### src/rtl/imem_uart_loader_pkg.sv
// Shared definitions for the UART image loader: RX state encodings and bit-period helper.
// Pure definitions, no latency; no flow control.
package imem_uart_loader_pkg;

    typedef enum logic [1:0] {
        RX_IDLE  = 2'd0,
        RX_START = 2'd1,
        RX_DATA  = 2'd2,
        RX_STOP  = 2'd3
    } rx_state_t;

    // Integer divide on purpose; also used by the transmit side once it exists.
    function automatic int clks_per_bit(input int clk_freq, input int baud);
        return clk_freq / baud;
    endfunction

endpackage

### src/rtl/imem_uart_loader_uart_rx_byte.sv
// 8N1 UART byte receiver: 2-flop synchronizer plus mid-bit sampling FSM.
// byte_vld_o/frame_err_o pulse combinationally on the stop-bit sample cycle; no backpressure.
module imem_uart_loader_uart_rx_byte
    import imem_uart_loader_pkg::*;
#(
    parameter int CLKS_PER_BIT = 868
) (
    input  logic       clk,
    input  logic       rst,
    input  logic       rx_i,
    output logic [7:0] byte_o,
    output logic       byte_vld_o,
    output logic       frame_err_o
);

    localparam int CNT_W = $clog2(CLKS_PER_BIT) + 1;
    localparam logic [CNT_W-1:0] HALF_M1 = CNT_W'(CLKS_PER_BIT / 2 - 1);
    localparam logic [CNT_W-1:0] FULL_M1 = CNT_W'(CLKS_PER_BIT - 1);

    logic             r_rx_meta;
    logic             r_rx_sync;
    rx_state_t        r_state;
    rx_state_t        w_state_nxt;
    logic [CNT_W-1:0] r_cnt;
    logic [2:0]       r_bit;
    logic [7:0]       r_shift;
    logic             w_half;
    logic             w_full;
    logic             w_cnt_clr;
    logic             w_shift_en;
    logic             w_byte_vld;
    logic             w_frame_err;

    assign w_half = (r_cnt == HALF_M1);
    assign w_full = (r_cnt == FULL_M1);

    // Line idles high, so the synchronizer resets to 1 to avoid a false start bit.
    always_ff @(posedge clk or posedge rst) begin
        if (rst) begin
            r_rx_meta <= 1'b1;
            r_rx_sync <= 1'b1;
        end else begin
            r_rx_meta <= rx_i;
            r_rx_sync <= r_rx_meta;
        end
    end

    always_ff @(posedge clk or posedge rst) begin
        if (rst) begin
            r_state <= RX_IDLE;
        end else begin
            r_state <= w_state_nxt;
        end
    end

    always_ff @(posedge clk or posedge rst) begin
        if (rst) begin
            r_cnt   <= '0;
            r_bit   <= '0;
            r_shift <= '0;
        end else begin
            r_cnt <= w_cnt_clr ? '0 : r_cnt + CNT_W'(1);
            if (r_state == RX_IDLE) begin
                r_bit <= '0;
            end else if (w_shift_en) begin
                r_bit   <= r_bit + 3'd1;
                r_shift <= {r_rx_sync, r_shift[7:1]};
            end
        end
    end

    always_comb begin
        w_state_nxt = r_state;
        w_cnt_clr   = 1'b0;
        w_shift_en  = 1'b0;
        w_byte_vld  = 1'b0;
        w_frame_err = 1'b0;
        case (r_state)
            RX_IDLE: begin
                w_cnt_clr = 1'b1;
                if (!r_rx_sync) begin
                    w_state_nxt = RX_START;
                end
            end
            RX_START: begin
                if (w_half) begin
                    w_cnt_clr   = 1'b1;
                    w_state_nxt = r_rx_sync ? RX_IDLE : RX_DATA;
                end
            end
            RX_DATA: begin
                if (w_full) begin
                    w_cnt_clr  = 1'b1;
                    w_shift_en = 1'b1;
                    if (r_bit == 3'd7) begin
                        w_state_nxt = RX_STOP;
                    end
                end
            end
            RX_STOP: begin
                if (w_full) begin
                    w_cnt_clr   = 1'b1;
                    w_state_nxt = RX_IDLE;
                    if (r_rx_sync) begin
                        w_byte_vld = 1'b1;
                    end else begin
                        w_frame_err = 1'b1;
                    end
                end
            end
            default: begin
                w_state_nxt = RX_IDLE;
            end
        endcase
    end

    assign byte_o      = r_shift;
    assign byte_vld_o  = w_byte_vld;
    assign frame_err_o = w_frame_err;

endmodule

### src/rtl/imem_uart_loader.sv
// UART program loader: assembles little-endian words and strobes IM writes (LOADER_CKSUM_EN adds trailing checksum byte).
// we_o rises 1 cycle after the 4th byte's stop-bit sample; no backpressure, bytes outside an active load are dropped.
module imem_uart_loader
    import imem_uart_loader_pkg::*;
#(
    parameter int CLK_FREQ = 100_000_000,
    parameter int BAUD     = 115200,
    parameter int ADDR_W   = 6
) (
    input  logic              clk,
    input  logic              rst,
    input  logic              uart_rx_i,
    input  logic              load_en_i,
    output logic              we_o,
    output logic [ADDR_W-1:0] waddr_o,
    output logic [31:0]       wdata_o,
    output logic              busy_o,
    output logic              done_o,
    output logic              frame_err_o,
    output logic              cksum_err_o
);

    localparam int CLKS_PER_BIT = clks_per_bit(CLK_FREQ, BAUD);

    logic [7:0]        w_byte;
    logic              w_byte_vld;
    logic              w_frame_err;
    logic              w_load_rise;
    logic              w_asm_vld;
    logic              w_word_done;
    logic              w_last_wr;
    logic              w_done_set;

    logic              r_load_q;
    logic [1:0]        r_idx;
    logic [ADDR_W-1:0] r_addr;
    logic [23:0]       r_word;
    logic              r_we;
    logic [ADDR_W-1:0] r_waddr;
    logic [31:0]       r_wdata;
    logic              r_done;
    logic              r_frame_err;

    imem_uart_loader_uart_rx_byte #(
        .CLKS_PER_BIT(CLKS_PER_BIT)
    ) u_rx (
        .clk        (clk),
        .rst        (rst),
        .rx_i       (uart_rx_i),
        .byte_o     (w_byte),
        .byte_vld_o (w_byte_vld),
        .frame_err_o(w_frame_err)
    );

    assign w_load_rise = load_en_i & ~r_load_q;

`ifdef LOADER_CKSUM_EN
    logic       r_img_done;
    logic [7:0] r_sum;
    logic       r_cksum_err;

    // After the last word only the checksum byte is accepted; it is never assembled.
    assign w_asm_vld  = load_en_i & w_byte_vld & ~r_done & ~r_img_done;
    assign w_done_set = load_en_i & w_byte_vld & ~r_done & r_img_done;

    always_ff @(posedge clk or posedge rst) begin
        if (rst) begin
            r_img_done  <= 1'b0;
            r_sum       <= '0;
            r_cksum_err <= 1'b0;
        end else if (!load_en_i) begin
            r_img_done  <= 1'b0;
            r_sum       <= '0;
            r_cksum_err <= 1'b0;
        end else begin
            if (w_asm_vld) begin
                r_sum <= r_sum + w_byte;
            end
            if (w_last_wr) begin
                r_img_done <= 1'b1;
            end
            if (w_done_set) begin
                r_cksum_err <= ((r_sum + w_byte) != 8'h00);
            end
        end
    end

    assign cksum_err_o = r_cksum_err;
`else
    assign w_asm_vld   = load_en_i & w_byte_vld & ~r_done;
    assign w_done_set  = w_last_wr;
    assign cksum_err_o = 1'b0;
`endif

    assign w_word_done = w_asm_vld & (r_idx == 2'd3);
    assign w_last_wr   = w_word_done & (&r_addr);

    always_ff @(posedge clk or posedge rst) begin
        if (rst) begin
            r_load_q    <= 1'b0;
            r_idx       <= '0;
            r_addr      <= '0;
            r_word      <= '0;
            r_we        <= 1'b0;
            r_waddr     <= '0;
            r_wdata     <= '0;
            r_done      <= 1'b0;
            r_frame_err <= 1'b0;
        end else begin
            r_we     <= 1'b0;
            r_load_q <= load_en_i;
            if (w_load_rise) begin
                r_frame_err <= 1'b0;
            end
            if (w_frame_err) begin
                r_frame_err <= 1'b1;
            end
            if (!load_en_i) begin
                r_idx  <= '0;
                r_addr <= '0;
                r_word <= '0;
                r_done <= 1'b0;
            end else begin
                if (w_done_set) begin
                    r_done <= 1'b1;
                end
                if (w_word_done) begin
                    r_we    <= 1'b1;
                    r_waddr <= r_addr;
                    r_wdata <= {w_byte, r_word};
                    r_idx   <= '0;
                    // The address never wraps; the last slot ends the image.
                    if (!(&r_addr)) begin
                        r_addr <= r_addr + ADDR_W'(1);
                    end
                end else if (w_asm_vld) begin
                    case (r_idx)
                        2'd0:    r_word[7:0]   <= w_byte;
                        2'd1:    r_word[15:8]  <= w_byte;
                        default: r_word[23:16] <= w_byte;
                    endcase
                    r_idx <= r_idx + 2'd1;
                end
            end
        end
    end

    assign we_o        = r_we;
    assign waddr_o     = r_waddr;
    assign wdata_o     = r_wdata;
    assign done_o      = r_done;
    assign busy_o      = load_en_i & ~r_done;
    assign frame_err_o = r_frame_err;

endmodule

### config.mk
export PLATFORM = ihp-sg13g2
export DESIGN_NAME = imem_uart_loader
export DESIGN_NICKNAME = d
export VERILOG_FILES = /design/src/rtl/imem_uart_loader_pkg.sv /design/src/rtl/imem_uart_loader_uart_rx_byte.sv /design/src/rtl/imem_uart_loader.sv
export SDC_FILE = /design/constraint.sdc
export NUM_CORES = 1
export LEC_CHECK = 0
export ABC_CLOCK_PERIOD_IN_PS = 3800
export BUFFER_PORTS_ARGS = -buffer_cell sg13g2_buf_1
export CAP_MARGIN = 20
export CORE_ASPECT_RATIO = 1.2
export CORE_UTILIZATION = 62
export DETAILED_ROUTE_END_ITERATION = 16
export GPL_ROUTABILITY_DRIVEN = 0
export PLACE_DENSITY = 0.95
export SLEW_MARGIN = 20
export SYNTH_ARGS = -nofsm -noshare
export SYNTH_HDL_FRONTEND = slang
export SYNTH_SLANG_ARGS = --single-unit
### constraint.sdc
create_clock -name clk -period 3.8 [get_ports clk]
set_input_delay 0.38 -clock clk [delete_from_list [all_inputs] [get_ports clk]]
set_output_delay 0.38 -clock clk [all_outputs]
set_load 0.02 [all_outputs]
### ihp-sg13g2_excerpts/config.mk
# From ihp-sg13g2/config.mk (excerpt)
# The design's config.mk overrides what is set with ?=.
export DONT_USE_CELLS += \
sg13g2_lgcp_1 \
sg13g2_sighold \
sg13g2_slgcp_1 \
sg13g2_dfrbp_2
export CORE_MARGIN ?= 17.5
export PLACE_DENSITY ?= 0.65
export MIN_ROUTING_LAYER    ?= Metal2
export MAX_ROUTING_LAYER    ?= Metal5
### ihp-sg13g2_excerpts/tech.lef
# From ihp-sg13g2/lef/sg13g2_tech.lef (excerpt)
LAYER Metal1
  TYPE ROUTING ;
  DIRECTION HORIZONTAL ;
  PITCH 0.42 ;
  WIDTH 0.16 ;
END Metal1
LAYER Metal2
  TYPE ROUTING ;
  DIRECTION VERTICAL ;
  PITCH 0.48 ;
  WIDTH 0.20 ;
END Metal2
LAYER Metal3
  TYPE ROUTING ;
  DIRECTION HORIZONTAL ;
  PITCH 0.42 ;
  WIDTH 0.20 ;
END Metal3
LAYER Metal4
  TYPE ROUTING ;
  DIRECTION VERTICAL ;
  PITCH 0.48 ;
  WIDTH 0.20 ;
END Metal4
LAYER Metal5
  TYPE ROUTING ;
  DIRECTION HORIZONTAL ;
  PITCH 0.42 ;
  WIDTH 0.20 ;
END Metal5
# From ihp-sg13g2/lef/sg13g2_stdcell.lef (excerpt)
SITE CoreSite
  CLASS CORE ;
  SIZE 0.48 BY 3.78 ;
END CoreSite
### ihp-sg13g2_excerpts/setRC.tcl
# From ihp-sg13g2/setRC.tcl (excerpt)
# Resistance in kohm and capacitance in pF, per um of wire. Final timing uses extracted values instead.
set_layer_rc -layer Metal2 -resistance 2.53519E-03 -capacitance 1.69121E-04
set_layer_rc -layer Metal3 -resistance 1.54329E-03 -capacitance 1.82832E-04
set_layer_rc -layer Metal4 -resistance 6.31424E-04 -capacitance 1.66454E-04
set_layer_rc -layer Metal5 -resistance 6.84051E-04 -capacitance 8.57431E-05
set_wire_rc -signal -resistance 2.07259E-03 -capacitance 1.73072E-04
set_wire_rc -clock -resistance 2.48603E-03 -capacitance 1.44812E-04
### ihp-sg13g2_excerpts/cells.lib
/* An excerpt, not the whole library; the values are those that the flow read. Cells: for some kinds
   of gate, the type with the most total area after synthesis (run 1). It also covers part of the
   worst setup path after layout (run 1). Delay tables are given for some arcs of that path, cut to
   the rows and columns near its slews and loads. Where several tables fit an arc's edges, the
   slowest sets its delay; tables that set no delay on this path are left out. Further tables are
   examples, with their first few index points only. Everything else is left out. */
/* ihp-sg13g2/lib/sg13g2_stdcell_typ_1p20V_25C.lib */
library (sg13g2_stdcell_typ_1p20V_25C) {
  delay_model : table_lookup;
  capacitive_load_unit (1,pf);
  leakage_power_unit : "1pW";
  time_unit : "1ns";
  voltage_unit : "1V";
  nom_temperature : 25;
  nom_voltage : 1.2;
  operating_conditions (sg13g2_stdcell_typ_1p20V_25C) {
    process : 1;
    temperature : 25;
    voltage : 1.2;
  }
  power_lut_template (POWER_7x7ds1) {
    variable_1 : input_transition_time;
    variable_2 : total_output_net_capacitance;
  }
  lu_table_template (TIMING_DELAY_7x7ds1) {
    variable_1 : input_net_transition;
    variable_2 : total_output_net_capacitance;
  }
  power_lut_template (passive_POWER_7x1ds1) {
    variable_1 : input_transition_time;
  }
  cell (sg13g2_and2_1) {
    area : 9.072;
    pin (X) {
      direction : "output";
      function : "(A*B)";
      timing () {
        related_pin : "B";
        timing_sense : positive_unate;
        timing_type : combinational;
        cell_rise (TIMING_DELAY_7x7ds1) {
          index_1 ("0.0966, 0.174, 0.3294");
          index_2 ("0.001, 0.0234");
          values ( \
            "0.101782, 0.171414", \
            "0.12286, 0.19369", \
            "0.153264, 0.226618" \
          );
        }
      }
    }
    pin (A) {
      direction : "input";
      capacitance : 0.00254256;
      rise_capacitance : 0.00254437;
      fall_capacitance : 0.00254074;
    }
    pin (B) {
      direction : "input";
      capacitance : 0.00253612;
      rise_capacitance : 0.0025895;
      fall_capacitance : 0.00248274;
    }
  }
  cell (sg13g2_buf_1) {
    area : 7.2576;
    pin (X) {
      direction : "output";
      function : "A";
      timing () {
        related_pin : "A";
        timing_sense : positive_unate;
        timing_type : combinational;
        cell_fall (TIMING_DELAY_7x7ds1) {
          index_1 ("0.0966, 0.174");
          index_2 ("0.039, 0.0648, 0.108");
          values ( \
            "0.177085, 0.234525, 0.330515", \
            "0.198522, 0.256115, 0.352066" \
          );
        }
      }
    }
    pin (A) {
      direction : "input";
      capacitance : 0.00226339;
      rise_capacitance : 0.00229273;
      fall_capacitance : 0.00223405;
    }
  }
  cell (sg13g2_dfrbpq_1) {
    area : 48.9888;
    cell_leakage_power : 510.516;
    pin (Q) {
      direction : "output";
      function : "IQ";
      timing () {
        related_pin : "CLK";
        timing_sense : non_unate;
        timing_type : rising_edge;
        cell_rise (TIMING_DELAY_7x7ds1) {
          index_1 ("0.0186, 0.0966");
          index_2 ("0.001, 0.0234, 0.039, 0.0648");
          values ( \
            "0.156312, 0.221556, 0.264872, 0.336742", \
            "0.193883, 0.259702, 0.303134, 0.374646" \
          );
        }
      }
    }
    pin (CLK) {
      direction : "input";
      capacitance : 0.00276968;
      rise_capacitance : 0.00296935;
      fall_capacitance : 0.00253673;
      internal_power () {
        rise_power (passive_POWER_7x1ds1) {
          index_1 ("0.0186, 0.0966");
          values ( \
            "0.0110468, 0.0106605" \
          );
        }
      }
    }
    pin (D) {
      direction : "input";
      capacitance : 0.00141962;
      rise_capacitance : 0.00140953;
      fall_capacitance : 0.00142972;
    }
    pin (RESET_B) {
      direction : "input";
      capacitance : 0.00508666;
      rise_capacitance : 0.00509659;
      fall_capacitance : 0.00507838;
    }
    ff (IQ,IQN) {
      clear : "RESET_B'";
      clocked_on : "CLK";
      next_state : "D";
    }
  }
  cell (sg13g2_mux2_1) {
    area : 18.144;
    cell_leakage_power : 246.339;
    pin (X) {
      direction : "output";
      function : "(!S*A0)+(S*A1)";
      timing () {
        related_pin : "S";
        timing_sense : negative_unate;
        timing_type : combinational;
        when : "(A0 * !A1)";
        cell_rise (TIMING_DELAY_7x7ds1) {
          index_1 ("0.0966, 0.174");
          index_2 ("0.001, 0.0234, 0.039");
          values ( \
            "0.148863, 0.218209, 0.261906", \
            "0.169573, 0.238893, 0.282511" \
          );
        }
      }
      internal_power () {
        related_pin : "S";
        rise_power (POWER_7x7ds1) {
          index_1 ("0.0186, 0.0966");
          index_2 ("0.001, 0.0234");
          values ( \
            "0.00907677, 0.00945737", \
            "0.00898543, 0.00934673" \
          );
        }
      }
    }
    pin (A0) {
      direction : "input";
      capacitance : 0.00278055;
      rise_capacitance : 0.00282301;
      fall_capacitance : 0.00273808;
    }
    pin (A1) {
      direction : "input";
      capacitance : 0.00288461;
      rise_capacitance : 0.0029269;
      fall_capacitance : 0.00284232;
    }
    pin (S) {
      direction : "input";
      capacitance : 0.00505031;
      rise_capacitance : 0.00509659;
      fall_capacitance : 0.00500403;
    }
  }
  cell (sg13g2_nand2_1) {
    area : 7.2576;
    cell_leakage_power : 81.2456;
    pin (Y) {
      direction : "output";
      function : "!(A*B)";
    }
    pin (A) {
      direction : "input";
      capacitance : 0.00288593;
      rise_capacitance : 0.00292764;
      fall_capacitance : 0.00284422;
    }
    pin (B) {
      direction : "input";
      capacitance : 0.00297812;
      rise_capacitance : 0.00309603;
      fall_capacitance : 0.0028602;
    }
  }
  cell (sg13g2_nand4_1) {
    area : 10.8864;
    pin (Y) {
      direction : "output";
      function : "!(A*B*C*D)";
      timing () {
        related_pin : "D";
        timing_sense : negative_unate;
        timing_type : combinational;
        cell_fall (TIMING_DELAY_7x7ds1) {
          index_1 ("0.0186, 0.0966, 0.174");
          index_2 ("0.039, 0.0648");
          values ( \
            "0.383439, 0.585524", \
            "0.412895, 0.615797", \
            "0.436884, 0.639755" \
          );
        }
      }
    }
    pin (A) {
      direction : "input";
      capacitance : 0.00287103;
      rise_capacitance : 0.00290247;
      fall_capacitance : 0.00283958;
    }
    pin (B) {
      direction : "input";
      capacitance : 0.00301034;
      rise_capacitance : 0.00310698;
      fall_capacitance : 0.00291369;
    }
    pin (C) {
      direction : "input";
      capacitance : 0.00302907;
      rise_capacitance : 0.00313842;
      fall_capacitance : 0.00291972;
    }
    pin (D) {
      direction : "input";
      capacitance : 0.00299934;
      rise_capacitance : 0.00312127;
      fall_capacitance : 0.00287742;
    }
  }
  cell (sg13g2_o21ai_1) {
    area : 9.072;
    cell_leakage_power : 126.64;
    pin (Y) {
      direction : "output";
      function : "!((A1+A2)*B1)";
    }
    pin (A1) {
      direction : "input";
      capacitance : 0.00337155;
      rise_capacitance : 0.00346418;
      fall_capacitance : 0.00327892;
    }
    pin (A2) {
      direction : "input";
      capacitance : 0.0033406;
      rise_capacitance : 0.00352754;
      fall_capacitance : 0.00315366;
    }
    pin (B1) {
      direction : "input";
      capacitance : 0.00320963;
      rise_capacitance : 0.00329962;
      fall_capacitance : 0.00311964;
    }
  }
  cell (sg13g2_or4_1) {
    area : 14.5152;
    pin (X) {
      direction : "output";
      function : "(A+B+C+D)";
      timing () {
        related_pin : "D";
        timing_sense : positive_unate;
        timing_type : combinational;
        cell_fall (TIMING_DELAY_7x7ds1) {
          index_1 ("0.3294, 0.6408");
          index_2 ("0.001, 0.0234, 0.039, 0.0648");
          values ( \
            "0.228767, 0.317814, 0.359922, 0.422907", \
            "0.28448, 0.377771, 0.420189, 0.482628" \
          );
        }
      }
    }
    pin (A) {
      direction : "input";
      capacitance : 0.00258785;
      rise_capacitance : 0.00260102;
      fall_capacitance : 0.00257468;
    }
    pin (B) {
      direction : "input";
      capacitance : 0.00249715;
      rise_capacitance : 0.00253225;
      fall_capacitance : 0.00246206;
    }
    pin (C) {
      direction : "input";
      capacitance : 0.00246439;
      rise_capacitance : 0.00251537;
      fall_capacitance : 0.00241342;
    }
    pin (D) {
      direction : "input";
      capacitance : 0.00238229;
      rise_capacitance : 0.00248657;
      fall_capacitance : 0.00227801;
    }
  }
}
Word level (Yosys, flattened, before mapping)
Cells that the tools add are included.
- register bits after elaboration: 100
- bits of input ports: 4
- logic and storage cells: 104
- $add $sub $neg: 4
- eq/ne operators: 22
- muxes and demuxes: 38
- bitwise gates (word level): 9
- reduce and logical (&&, ||, !) cells: 14
- operator list (cell ; count):
    24-bit two-way mux ; 3
    8-bit two-way mux ; 3
    2-bit two-way mux ; 9
    6-bit two-way mux ; 3
    2-bit by 1-bit inequality test with 1-bit output, second input constant ; 9
    1-bit two-way mux ; 15
    11-bit by 1-bit adder with 11-bit output, second input constant ; 1
    11-bit by 10-bit equality test with 1-bit output, second input constant ; 1
    11-bit by 9-bit equality test with 1-bit output, second input constant ; 1
    11-bit two-way mux ; 1
    3-bit AND reduction ; 3
    2-bit inequality test, second input constant ; 4
    2-bit case mux with 4 select lines ; 1
    6-bit by 1-bit adder with 6-bit output, second input constant ; 1
    1-bit AND ; 6
    2-bit equality test, second input constant ; 3
    3-bit two-way mux ; 2
    2-bit AND reduction ; 3
    6-bit AND reduction ; 1
    5-bit AND reduction ; 1
    2-bit by 1-bit equality test with 1-bit output, second input constant ; 2
    2-bit logical NOT ; 2
    2-bit nonzero test ; 2
    2-bit OR reduction ; 2
    6 further kinds ; 8

Depth between registers and ports, before layout
Gate-level depths: netlist (run 1).
- depth after elaboration: 9
- depth in mapped cells: 9
- gate-level depth less buffers: 6

By module
Synthesis (run 1) repeated with hierarchy kept, for this count alone.
- cells, all modules: 346
- area, all modules: 7854.5 um^2
- modules (own cells, without submodules) (module ; times used ; cells each ; area an instance (um^2) ; seq. area each (um^2)):
    imem_uart_loader ; 1 ; 220 ; 5508.5 ; 3625.2
    imem_uart_loader_uart_rx_byte ; 1 ; 126 ; 2346.0 ; 1273.7

Least setup slack after synthesis (run 1)
OpenSTA, ideal clock, no wires.
- path type: in2reg
- start point: in load_en_i
- end point: reg r_waddr[0] (netlist: waddr_o[0])
- arrival time: 1.187 ns
- slack: 2.491 ns
- stages on the path: 7
- buffers on the path: 3
- cell sequence: buf_8 -> nand4_1 -> or4_1 -> buf_4 -> inv_8 -> buf_8 -> mux2_1
- longest elaborated chain between the ends: 4
- ends and longest elaborated chain (element ; line ; source):
    from (decl) ; imem_uart_loader.sv:13 ; input logic load_en_i,
    1-bit AND (2 in a row) ; imem_uart_loader.sv:90 ; assign w_asm_vld = load_en_i & w_byte_vld & ~r_done;
    1-bit AND ; imem_uart_loader.sv:95 ; assign w_word_done = w_asm_vld & (r_idx == 2'd3);
    2-bit AND reduction (no source line) (*) ; - ;
    to (signal assigned) ; imem_uart_loader.sv:129 ; r_waddr <= r_addr;
    to (decl) ; imem_uart_loader.sv:39 ; logic [ADDR_W-1:0] r_waddr;
Every way passes the cells marked *; elsewhere a longest branch is shown, timed or not.
A chain may end at the register's enable or synchronous reset.

Worst setup path after layout (run 1)
- start point: reg u_rx.r_cnt[0]
- end point: reg r_wdata[7] (netlist: wdata_o[7])
- longest elaborated chain between the ends: 7
- ends and longest elaborated chain (element ; line ; source):
    from (decl) ; imem_uart_loader_uart_rx_byte.sv:24 ; logic [CNT_W-1:0] r_cnt;
    from (signal assigned) ; imem_uart_loader_uart_rx_byte.sv:62 ; r_cnt <= w_cnt_clr ? '0 : r_cnt + CNT_W'(1);
    11-bit by 10-bit equality test with 1-bit output ; imem_uart_loader_uart_rx_byte.sv:35 ; assign w_full = (r_cnt == FULL_M1);
    1-bit two-way mux ; imem_uart_loader_uart_rx_byte.sv:101 ; if (w_full) begin
    1-bit two-way mux ; imem_uart_loader_uart_rx_byte.sv:78 ; case (r_state)
    1-bit AND (2 in a row) ; imem_uart_loader.sv:90 ;
    1-bit AND ; imem_uart_loader.sv:95 ;
    2-bit AND reduction (no source line) ; - ;
    to (signal assigned) ; imem_uart_loader.sv:130 ; r_wdata <= {w_byte, r_word};
    to (decl) ; imem_uart_loader.sv:40 ; logic [31:0] r_wdata;
No other way between the ends.

Use of the excerpt's cells after synthesis (run 1)
- cells by type (cell type ; count ; area of all instances (um^2)):
    dfrbpq_1 ; 100 ; 4898.9
    mux2_1 ; 36 ; 653.2
    o21ai_1 ; 41 ; 372.0
    nand2_1 ; 51 ; 370.1
    nand4_1 ; 7 ; 76.2
    buf_1 ; 3 ; 21.8
    and2_1 ; 2 ; 18.1
    or4_1 ; 1 ; 14.5
    types not in the excerpt (26) ; 142 ; 1475.0
    all cells ; 383 ; 7899.8

Worst setup path after layout (run 1), arc by arc
Extracted parasitics: loads include the wires, and delays are computed at the effective capacitance, not at the whole load.
- path type: reg2reg
- clock arrival at the launching flip-flop: 0.3371 ns
- arc by arc (cell type ; timing arc ; edges ; input wire delay (ns) ; slew at the input (ns) ; fanout ; load (pF) ; arc delay (ns)):
    dfrbpq_1 ; CLK->Q ; rise->rise ; 0.0000 ; 0.0375 ; 7 ; 0.0334 ; 0.2585
    and2_1 ; B->X ; rise->rise ; 0.0002 ; 0.1407 ; 4 ; 0.0163 ; 0.1617
    nand4_1 ; D->Y ; rise->fall ; 0.0001 ; 0.0779 ; 8 ; 0.0391 ; 0.4061
    or4_1 ; D->X ; fall->fall ; 0.0006 ; 0.4445 ; 3 ; 0.0373 ; 0.3770
    buf_1 ; A->X ; fall->fall ; 0.0009 ; 0.1497 ; 8 ; 0.0412 ; 0.1963
    buf_1 ; A->X ; fall->fall ; 0.0004 ; 0.1329 ; 6 ; 0.0421 ; 0.1938
    mux2_1 ; S->X ; fall->rise ; 0.0006 ; 0.1355 ; 1 ; 0.0027 ; 0.1645
- arrival time: 2.0977 ns
- required time: 4.0204 ns
- slack: 1.9228 ns

==> impl_results.md, run 1 <==
- Status: complete, but fails checks
- Violations in the final reports: fanout limit
- Peak Freq: roughly 530 MHz
- Critical Path Source Type: flop
- VDD IR-drop max: 2.80 mV
- TNS Setup: 0 ns
- Top Ports: 47
- Final Slew Violations: 0
- Period utilization: about half
- First-pass GRT wire length: 21.1 mm
- Wirelength per Cell: 27.5 um
- Tmin final: 1.88 ns
- Critical Path RT: between 4 and 5 ns
- Syn nets: ~390
- Commonest cells after routing, fill and taps aside: dfrbpq_1, buf_1, nand2_1
- Total CTS buffers: 17
- CTS resizes: 0
- Fin. Hold Viols: 0
- Later-pin clock latency in the skew report: 0.34 ns
- First drt pass iteration count: 4
- Yosys warnings: 1
- Share of cells above drive strength 1: 6.33%
- Seq/Total Area, Yosys: 62.0%
- Dpl hpwl: approximately 9.7 mm
- Routed Antenna Nets: 0
- Unrepaired setup endpoints after global routing: no
- Crit. End Element: flop
- Synth unique cells: 34
- Avg Vias per Cell: 6.52
- Drt drc: 0
- Crit path largest cell delay: between 0.4 and 0.5 ns
- CTS tree: done
- Worst Setup Path Type: reg2reg
- FP Rows: 32
- Slew headroom: 82.3%
- DR vias: approximately 3000
- Nets: 468
- Max stage delay cell, worst path: nand4_1
- Leak Pwr: ~290 nW
- Syn Inst Count: 383
- Drt total wl: 13.0 mm
- Clk buf depth: 2
- Number of I/O port buffers: 45
- Post-CTS setup buffers: 0
- GRT Residual Overflow: 0
- Die W: 138 um
- Max-fanout violation count: 1
- Ant diodes: 0
- Tapcells: 0
- Num Clock Sinks: 100
- CP arrival: 2.10 ns
- Clock slew at reported path FFs: 0.04 ns
- Max Cap Violations: 0
- Root cell of the clock tree: buf_4
- Design Power: around 0.0021 W
- Initial core utilization: a little under two thirds
- Layout Area Growth over Synthesis: 9.55%
- Vias in the first global route: 3076
- Crit path max fanout: 8
- Iteration-0 DRC Markers: 228
- CTS Hold Buffers Added: 0
- Fin cells: 474
- Initial antenna violation count: 0
- Hold Crit Class: in2reg
- H-tree level count: 4
- CP cell instances: and2_1, nand4_1, or4_1, buf_1, buf_1, mux2_1
- DIE HEIGHT: ~160 um
- Placed cells: approximately 450
- Die Footprint: 21900 um^2
- Final setup violation count: 0
- Pwr/cell area: 246 nW/um^2
- Flops & latches, synth: 100
- Most common cell after layout, fill and taps aside: dfrbpq_1
- Worst slew pin tran: roughly 0.44 ns
- Worst-case clock skew: between 0.003 and 0.004 ns
- Cell repeated most along the worst path: buf_1
- Synth Cell Area: ~8000 um^2
- Avg Cell Area, Syn: 20.6 um^2
- CORE AREA: between 10000 and 15000 um^2
- Largest net degree at the start of global routing: 17
- Final Hold Slack: around 0.15 ns
- GRT Total Usage: 8.53%
[layout make-up]
type / instances / area, um^2
clock buffers: 17 / 392
clock inverters: 12 / 65.3
fillers: 518 / 3770
inverters: 23 / 138
multi-input cells: 240 / 2570
flip-flops and latches: 100 / 4900
tie cells: 1 / 7.26
repair buffers: 81 / 588
[flip-flops by register name (all words and copies together) (netlist names)]
name	flops
done_o	1
frame_err_o	1
r_addr	6
r_idx	2
r_load_q	1
r_word	24
u_rx.byte_o	8
u_rx.r_bit	3
u_rx.r_cnt	11
u_rx.r_rx_meta	1
u_rx.r_rx_sync	1
u_rx.r_state	2
waddr_o	6
wdata_o	32
we_o	1
[where the power goes]
group / total [W] / internal, W / switching (W)
sequential: 0.00147 / 0.00145 / 0.0000181
clock: 0.000583 / 0.000327 / 0.000256
combinational: 0.0000748 / 0.0000261 / 0.0000487
[through the flow]
| stage | util [%] | setup slack [ns] | cell area (um^2) |
|---|---|---|---|
| after global placement | 66.0 | 2.08 | 8200 |
| final | 69.7 | 1.92 | 8650 |
| after detailed placement | 66.0 | 1.99 | 8200 |
| after global routing | 69.7 | 1.80 | 8650 |
| after floorplan | - | 1.49 | 7900 |
| after CTS | 69.7 | 1.93 | 8650 |
[worst max-delay path: cells and delay by family, from the launching register on]
family | cells | cell delay, ns
buffers and inverters | 2 | 0.39
DFF | 1 | 0.26
muxes | 1 | 0.16
and+or+nand+nor | 3 | 0.95
[synthesized netlist by cell type, drive strengths merged]
cell type  count  area [um^2]
dfrbpq       100         4900
nand2         53          392
o21ai         41          372
mux2          36          653
nor2          26          196
inv           23          138
buf           19          290
a21oi         15          152
nand3         11         99.8
nand2b         8         72.6
xnor2          8          116
nand4          7         76.2
nor3           7         70.8
xor2           5         72.6
or2            4         38.1
a21o           3         38.1
and4           3         43.5
nor2b          3         27.2
nor4           3         65.3
a22oi          2         21.7
and2           2         18.1
and3           1         12.7
or3            1         12.7
or4            1         14.5
tielo          1         7.26
[cells by family after synthesis]
kind of cell	share of synthesized area, %
buffers and inverters	5.42
DFF	62.0
AOI/OAI and AO/OA	7.39
xor gates and xnor gates	2.39
other	0.0919
and+or+nand+nor	14.4
muxes	8.27
[routing by layer]
layer | global-route usage [%] | vias up | wire (um)
Metal1 | - | 1550 | -
Metal2 | 24.1 | 1418 | 7340
Metal3 | 11.2 | 122 | 5010
Metal4 | 0.505 | 0 | 699
Metal5 | 0 | - | 0
[worst paths after layout]
kind / from / endpoint / slack, ns / depth (start not counted)
worst max-delay path: u_rx.r_cnt[0] / wdata_o[7] / 1.92 / 6
worst min-delay path: uart_rx_i / u_rx.r_rx_meta / 0.15 / 2
worst max register to register: u_rx.r_cnt[0] / wdata_o[7] / 1.92 / 6
worst min register to register: u_rx.r_rx_meta / u_rx.r_rx_sync / 0.20 / 0
max in group asynchronous: rst / r_addr[5] / 2.63 / 6
min in group asynchronous: rst / wdata_o[2] / 0.32 / 2
(Power assumes the default switching activity.)
==> run 2, diff against run 1 <==
--- a/config.mk
+++ b/config.mk
@@ -5,14 +5,14 @@
 export SDC_FILE = /design/constraint.sdc
 export NUM_CORES = 1
 export LEC_CHECK = 0
-export ABC_CLOCK_PERIOD_IN_PS = 3800
+export ABC_CLOCK_PERIOD_IN_PS = 1810
 export BUFFER_PORTS_ARGS = -buffer_cell sg13g2_buf_1
 export CAP_MARGIN = 20
 export CORE_ASPECT_RATIO = 1.2
-export CORE_UTILIZATION = 62
+export CORE_UTILIZATION = 58
 export DETAILED_ROUTE_END_ITERATION = 16
 export GPL_ROUTABILITY_DRIVEN = 0
-export PLACE_DENSITY = 0.95
+export PLACE_DENSITY = 0.9
 export SLEW_MARGIN = 20
 export SYNTH_ARGS = -nofsm -noshare
 export SYNTH_HDL_FRONTEND = slang
==> constraint.sdc (replaced) <==
create_clock -name clk -period 1.81 [get_ports clk]
set_input_delay 0.181 -clock clk [delete_from_list [all_inputs] [get_ports clk]]
set_output_delay 0.181 -clock clk [all_outputs]
set_load 0.02 [all_outputs]
==> run 2 against run 1 <==
  * The flow still finishes with violations (fanout limit)
  * Sequential power up 110%
  * Combinational power up 110%
  * Routed wire length down 11%
  * Die area up 5.2%
  * Non-clock buffer count up 7
  * Critical path type unchanged
  * Worst setup slack worse by 1.7 ns
==> impl_results.md, run 2 (same netlist as run 1, synthesis figures left out) <==
- Vias in the first global route: 2959 (was 3076)
- Worst slew pin tran: 0.374 ns (was 0.445 ns)
- Max-fanout violation count: 1 (unchanged)
- Root cell of the clock tree: buf_4 (unchanged)
- Fin. Hold Viols: 0 (unchanged)
- Slew headroom: 85.1% (was 82.3%)
- Clk buf depth: 2 (unchanged)
- Die Footprint: 23000 um^2 (was 21900 um^2)
- Clock network power share: 27.1% (was 27.4%)
- Post-CTS setup buffers: 0 (unchanged)
- Pwr/cell area: 510 nW/um^2 (was 246 nW/um^2)
- Final Slew Violations: 0 (unchanged)
- Drt total wl: 11.6 mm (was 13.0 mm)
- Max FFs per register: 32 (unchanged)
- Tmin final: 1.63 ns (was 1.88 ns)
- Crit. End Element: flop (unchanged)
- Peak Freq: 615 MHz (was 533 MHz)
- Routed Antenna Nets: 0 (unchanged)
- H-tree level count: 4 (unchanged)
- Initial antenna violation count: 0 (unchanged)
- GRT Residual Overflow: 0 (unchanged)
- CP cell instances: nor2_2, nand4_1, or4_1, buf_2, buf_1, buf_1, nand2_1, o21ai_1 (was and2_1, nand4_1, or4_1, buf_1, buf_1, mux2_1)
- Number of I/O port buffers: 45 (unchanged)
- First drt pass iteration count: 4 (unchanged)
- TNS Setup: 0 ns (unchanged)
- Final Hold Slack: 0.104 ns (was 0.146 ns)
- Total CTS buffers: 17 (unchanged)
- Drt drc: 0 (unchanged)
- Nets: 475 (was 468)
- P_sw: 0.000655 W (was 0.000322 W)
- Hold Crit Class: in2async (was in2reg)
- Die W: 142 um (was 138 um)
- Share of cells above drive strength 1: 7.07% (was 6.33%)
- Int Pwr: 0.00380 W (was 0.00181 W)
- Initial core utilization: 59.7% (was 63.6%)
- Commonest cells after routing, fill and taps aside: dfrbpq_1, buf_1, nand2_1 (unchanged)
- Largest net degree at the start of global routing: 17 (unchanged)
- VDD IR-drop max: 4.64 mV (was 2.80 mV)
- Later-pin clock latency in the skew report: 0.34 ns (about the same)
- Wirelength per Cell: 24.2 um (was 27.5 um)
- CP arrival: 1.84 ns (was 2.10 ns)
- CTS Hold Buffers Added: 2 (was 0)
- Max Cap Violations: 0 (unchanged)
- Crit path max fanout: 8 (unchanged)
- DIE HEIGHT: 163 um (was 159 um)
- Number of filler cells placed in the layout: 603 (was 518)
- Max stage delay cell, worst path: or4_1 (was nand4_1)
- GRT Total Usage: 7.40% (was 8.53%)
- Reg2reg setup slack: 0.18 ns (was 1.92 ns)
- CORE AREA: 13200 um^2 (was 12400 um^2)
- Unrepaired setup endpoints after global routing: no (unchanged)
- First-pass GRT wire length: 19.3 mm (was 21.1 mm)
- Violations in the final reports: fanout limit (unchanged)
- Dpl hpwl: 9.00 mm (was 9.74 mm)
- Worst path bufs/invs: 3 (was 2)
- Most common cell after layout, fill and taps aside: dfrbpq_1 (unchanged)
- CTS resizes: 0 (unchanged)
- DR vias: 2929 (was 3090)
- Ant diodes: 0 (unchanged)
- Cell repeated most along the worst path: buf_1 (unchanged)
- FP Rows: 33 (was 32)
- Critical Path RT: 2.02 ns (was 4.02 ns)
- Period utilization: 89.9% (was 49.4%)
- Logic pwr share: 3.6% (was 3.5%)
- Area of the multi-input gates: 2570 um^2 (unchanged)
- Status: complete, but fails checks (unchanged)
- Sequential cell area: 4900 um^2 (unchanged)
- Critical Path Source Type: flop (unchanged)
- CTS tree: done (unchanged)
- Num Clock Sinks: 100 (unchanged)
- Layout Area Growth over Synthesis: 10.6% (was 9.55%)
- Iteration-0 DRC Markers: 185 (was 228)
- Worst-case clock skew: 0.00341 ns (was 0.00372 ns)
- Worst Setup Path Type: reg2reg (unchanged)
- Final setup violation count: 0 (unchanged)
- Leak Pwr: 333 nW (was 290 nW)
- Clock slew at reported path FFs: 0.04 ns (about the same)
- Crit path largest cell delay: 0.36 ns (was 0.41 ns)
- Top Ports: 47 (unchanged)
- Flop pwr share: 69.4% (was 69.1%)
- Tapcells: 0 (unchanged)
- Sw frac: 14.7% (was 15.1%)
- Crit path max-delay family: simple AND/OR/NAND/NOR gates (unchanged)
- Avg Vias per Cell: 6.09 (was 6.52)
run 2: cell types whose count changed in the layout (fill, tap and decap cells not counted), sizes merged:
| cell | before | now |
|---|---|---|
| buf | 98 | 103 |
| dlygate4sd3 | 0 | 2 |
run 2: power by group through the flow:
| stage | clock network [W] | registers (W) | logic, W |
|---|---|---|---|
| floorplan | 0 | 0.00311 | 0.000130 |
| global placement | 0 | 0.00312 | 0.000151 |
| detailed placement | 0 | 0.00312 | 0.000154 |
| CTS | 0.00123 | 0.00309 | 0.000159 |
| global route | 0.00131 | 0.00309 | 0.000180 |
| finish | 0.00121 | 0.00309 | 0.000158 |
run 2: metal layers:
metal   track usage (%)  wire length (um)  vias to the layer above
Metal5                0                16                        -
Metal4            0.200               483                        2
Metal3             9.92              4400                       74
Metal2             20.8              6740                     1290
Metal1                -                 -                     1563
run 2: worst paths after layout:
check / start / depth (start not counted) / to
worst max-delay path: u_rx.r_rx_sync / 8 / wdata_o[16]
worst min-delay path: rst / 2 / wdata_o[25]
worst max register to register: u_rx.r_rx_sync / 8 / wdata_o[16]
worst min register to register: u_rx.r_rx_meta / 0 / u_rx.r_rx_sync
max in group asynchronous: rst / 4 / u_rx.byte_o[0]
min in group clk: u_rx.r_rx_meta / 0 / u_rx.r_rx_sync
run 2: metrics by stage:
step                cells  cell area, um^2  setup WS [ns]  power, W  util [%]
global placement      450             8250          0.296   0.00327      62.3
CTS                   481             8740          0.200   0.00448      66.0
global route          481             8740         0.0533   0.00458      66.0
floorplan             383             7900          0.547   0.00324         -
detailed placement    450             8250          0.247   0.00327      62.3
finish                481             8740          0.183   0.00445      66.0
run 2: cell type report:
cell class / count / area share (%)
clock buffers: 17 / 4.49
clock inverters: 12 / 0.748
inverters: 23 / 1.60
multi-input cells: 240 / 29.4
flip-flops and latches: 100 / 56.1
tie cells: 1 / 0.0831
repair buffers: 88 / 7.64
==> run 3, diff against run 2 <==
==> constraint.sdc (replaced) <==
create_clock -name clk -period 1.81 [get_ports clk]
set_input_delay 0.362 -clock clk [delete_from_list [all_inputs] [get_ports clk]]
set_output_delay 0.362 -clock clk [all_outputs]
set_load 0.02 [all_outputs]
==> run 3 against run 2 <==
  * The flow still finishes with violations (fanout limit)
  * Routed wire length is 1.6% higher
  * Critical path depth is 3 lower
  * Via count is 1.6% higher
  * Fmax is 5.9% higher
  * Clock-buffer cell count stayed put
  * Core utilization is 0.19 points lower
  * Design area is 0.29% lower
  * Global-route usage is 0.061 points lower
  * Sequential power hardly changed
  * Critical endpoint is now wdata_o[5]
  * Hold slack better by 0.032 ns
  * Flip-flop and latch count stayed put
==> impl_results.md, run 3 (same netlist as run 1, synthesis figures left out) <==
- Status: complete, but fails checks (unchanged)
- Violations in the final reports: fanout limit (unchanged)
- Hold Path End: u_rx.r_rx_meta
- Worst setup margin: 0.273 ns (was 0.183 ns)
- Pwr/cell area: 511 nW/um^2 (was 510 nW/um^2)
- Crit path max fanout: 8 (unchanged)
- Crit path max-delay family: simple AND/OR/NAND/NOR gates (unchanged)
- Number of I/O port buffers: 45 (unchanged)
- First-pass GRT wire length: 18.9 mm (was 19.3 mm)
- Dpl hpwl: 9.15 mm (was 9.00 mm)
- VDD IR-drop max: 4.00 mV (was 4.64 mV)
- Worst slew pin tran: 0.388 ns (was 0.374 ns)
- Routed Antenna Nets: 0 (unchanged)
- Hold_sp: uart_rx_i
- Share of cells above drive strength 1: 6.86% (was 7.07%)
- Initial antenna violation count: 0 (unchanged)
- Placed cells: 452 (was 450)
- Max-fanout violation count: 1 (unchanged)
- Commonest cells after routing, fill and taps aside: dfrbpq_1, buf_1, nand2_1 (unchanged)
- DR vias: 2975 (was 2929)
- GRT Residual Overflow: 0 (unchanged)
- Later-pin clock latency in the skew report: 0.34 ns (about the same)
- Leak Pwr: 335 nW (was 333 nW)
- GRT Total Usage: 7.34% (was 7.40%)
- Num Clock Sinks: 100 (unchanged)
- Die W: 142 um (unchanged)
- Vias in the first global route: 2936 (was 2959)
- Max stage delay cell, worst path: or4_1 (unchanged)
- Fin. Hold Viols: 0 (unchanged)
- CP arrival: 1.76 ns (was 1.84 ns)
- First element of the critical path: u_rx.r_rx_sync (unchanged)
- Largest net degree at the start of global routing: 17 (unchanged)
- DIE HEIGHT: 163 um (unchanged)
- Ant diodes: 0 (unchanged)
- Worst path bufs/invs: 1 (was 3)
- Peak Freq: 651 MHz (was 615 MHz)
- H-tree level count: 4 (unchanged)
- Final setup violation count: 0 (unchanged)
- Crit. End Element: flop (unchanged)
- Hold Crit Class: in2reg (was in2async)
- Period utilization: 84.9% (was 89.9%)
- Reg2reg setup slack: 0.27 ns (was 0.18 ns)
- Tmin final: 1.54 ns (was 1.63 ns)
- Clock slew at reported path FFs: 0.04 ns (about the same)
- Max FFs per register: 32 (unchanged)
- Post-CTS setup buffers: 0 (unchanged)
- CTS resizes: 0 (unchanged)
- Slew headroom: 84.5% (was 85.1%)
- Worst-case clock skew: 0.00707 ns (was 0.00341 ns)
- Total CTS buffers: 17 (unchanged)
- CP cell instances: nor2_2, nand4_1, or4_1, buf_1, mux2_1 (was nor2_2, nand4_1, or4_1, buf_2, buf_1, buf_1, nand2_1, o21ai_1)
- Avg Vias per Cell: 6.19 (was 6.09)
- Critical Path Source Type: flop (unchanged)
- R2r startpoint: u_rx.r_rx_sync (unchanged)
- Critical Path RT: 2.03 ns (was 2.02 ns)
- FF-to-FF path depth: 5 (was 8)
- FP Rows: 33 (unchanged)
- Drt total wl: 11.8 mm (was 11.6 mm)
- Wirelength per Cell: 24.6 um (was 24.2 um)
- Max Cap Violations: 0 (unchanged)
- Nets: 475 (unchanged)
- Post-Place Setup Slack: 0.147 ns (was 0.247 ns)
- CTS tree: done (unchanged)
- Tapcells: 0 (unchanged)
- CTS Hold Buffers Added: 0 (was 2)
- Root cell of the clock tree: buf_4 (unchanged)
- Clk buf depth: 2 (unchanged)
- Final Slew Violations: 0 (unchanged)
- Worst Setup Path Type: reg2reg (unchanged)
- Design Power: 0.00445 W (about the same)
- Number of filler cells placed in the layout: 597 (was 603)
- Final core occ: 65.8% (was 66.0%)
- Initial core utilization: 59.7% (unchanged)
- First drt pass iteration count: 4 (unchanged)
- Crit path largest cell delay: 0.40 ns (was 0.36 ns)
- Most common cell after layout, fill and taps aside: dfrbpq_1 (unchanged)
- Layout Area Growth over Synthesis: 10.3% (was 10.6%)
- Unrepaired setup endpoints after global routing: no (unchanged)
- Die Footprint: 23000 um^2 (unchanged)
- Drt drc: 0 (unchanged)
- Worst Hold Depth: 2
- Top Ports: 47 (unchanged)
- Iteration-0 DRC Markers: 220 (was 185)
- Fin cells: 481 (unchanged)
- TNS Setup: 0 ns (unchanged)
- CORE AREA: 13200 um^2 (unchanged)
- End of the worst register-to-register path: wdata_o[5] (was wdata_o[16])
==> run 3: layout make-up <==
| class | instances | area (um^2) | share of cell area [%] |
|---|---|---|---|
| inverters | 23 | 140 | 1.60 |
| multi-input cells | 240 | 2570 | 29.5 |
| clock inverters | 12 | 65.3 | 0.750 |
| tie cells | 1 | 7.26 | 0.0833 |
| flip-flops and latches | 100 | 4900 | 56.2 |
| clock buffers | 17 | 392 | 4.50 |
| repair buffers | 88 | 642 | 7.37 |
==> run 3: stage by stage <==
step	instance area (um^2)	hold WS, ns
finish	8710	0.136
global route	8710	0.113
CTS	8710	0.123
detailed placement	8250	0.194
global placement	8250	0.185
floorplan	7900	0.184
==> run 3: worst max-delay path by stage <==
stage | endpoint | cells past startpoint
floorplan | done_o | 1
global placement | wdata_o[1] | 5
detailed placement | wdata_o[6] | 5
CTS | wdata_o[31] | 5
global route | r_word[11] | 8
finish | wdata_o[5] | 5
==> run 3: report_power, final <==
group | internal [W] | total, W | switching, W
clock network | 0.000687 | 0.00120 | 0.000515
logic | 0.0000564 | 0.000156 | 0.0000999
registers | 0.00305 | 0.00309 | 0.0000378
total | 0.00379 | 0.00445 | 0.000652
==> run 3: worst register-to-register path, stage by stage (launching register included) <==
cell and delay (ns):
dfrbpq_1 0.22, nor2_2 0.11, nand4_1 0.25, or4_1 0.40, buf_1 0.25, mux2_1 0.19
==> run 3: layer usage <==
metal   GRT usage (%)  vias to the layer above  routed length, um
Metal4          0.180                        4                376
Metal1              -                     1559                  -
Metal3           9.91                       72               4440
Metal2           20.5                     1340               6980
Metal5              0                        -                 29
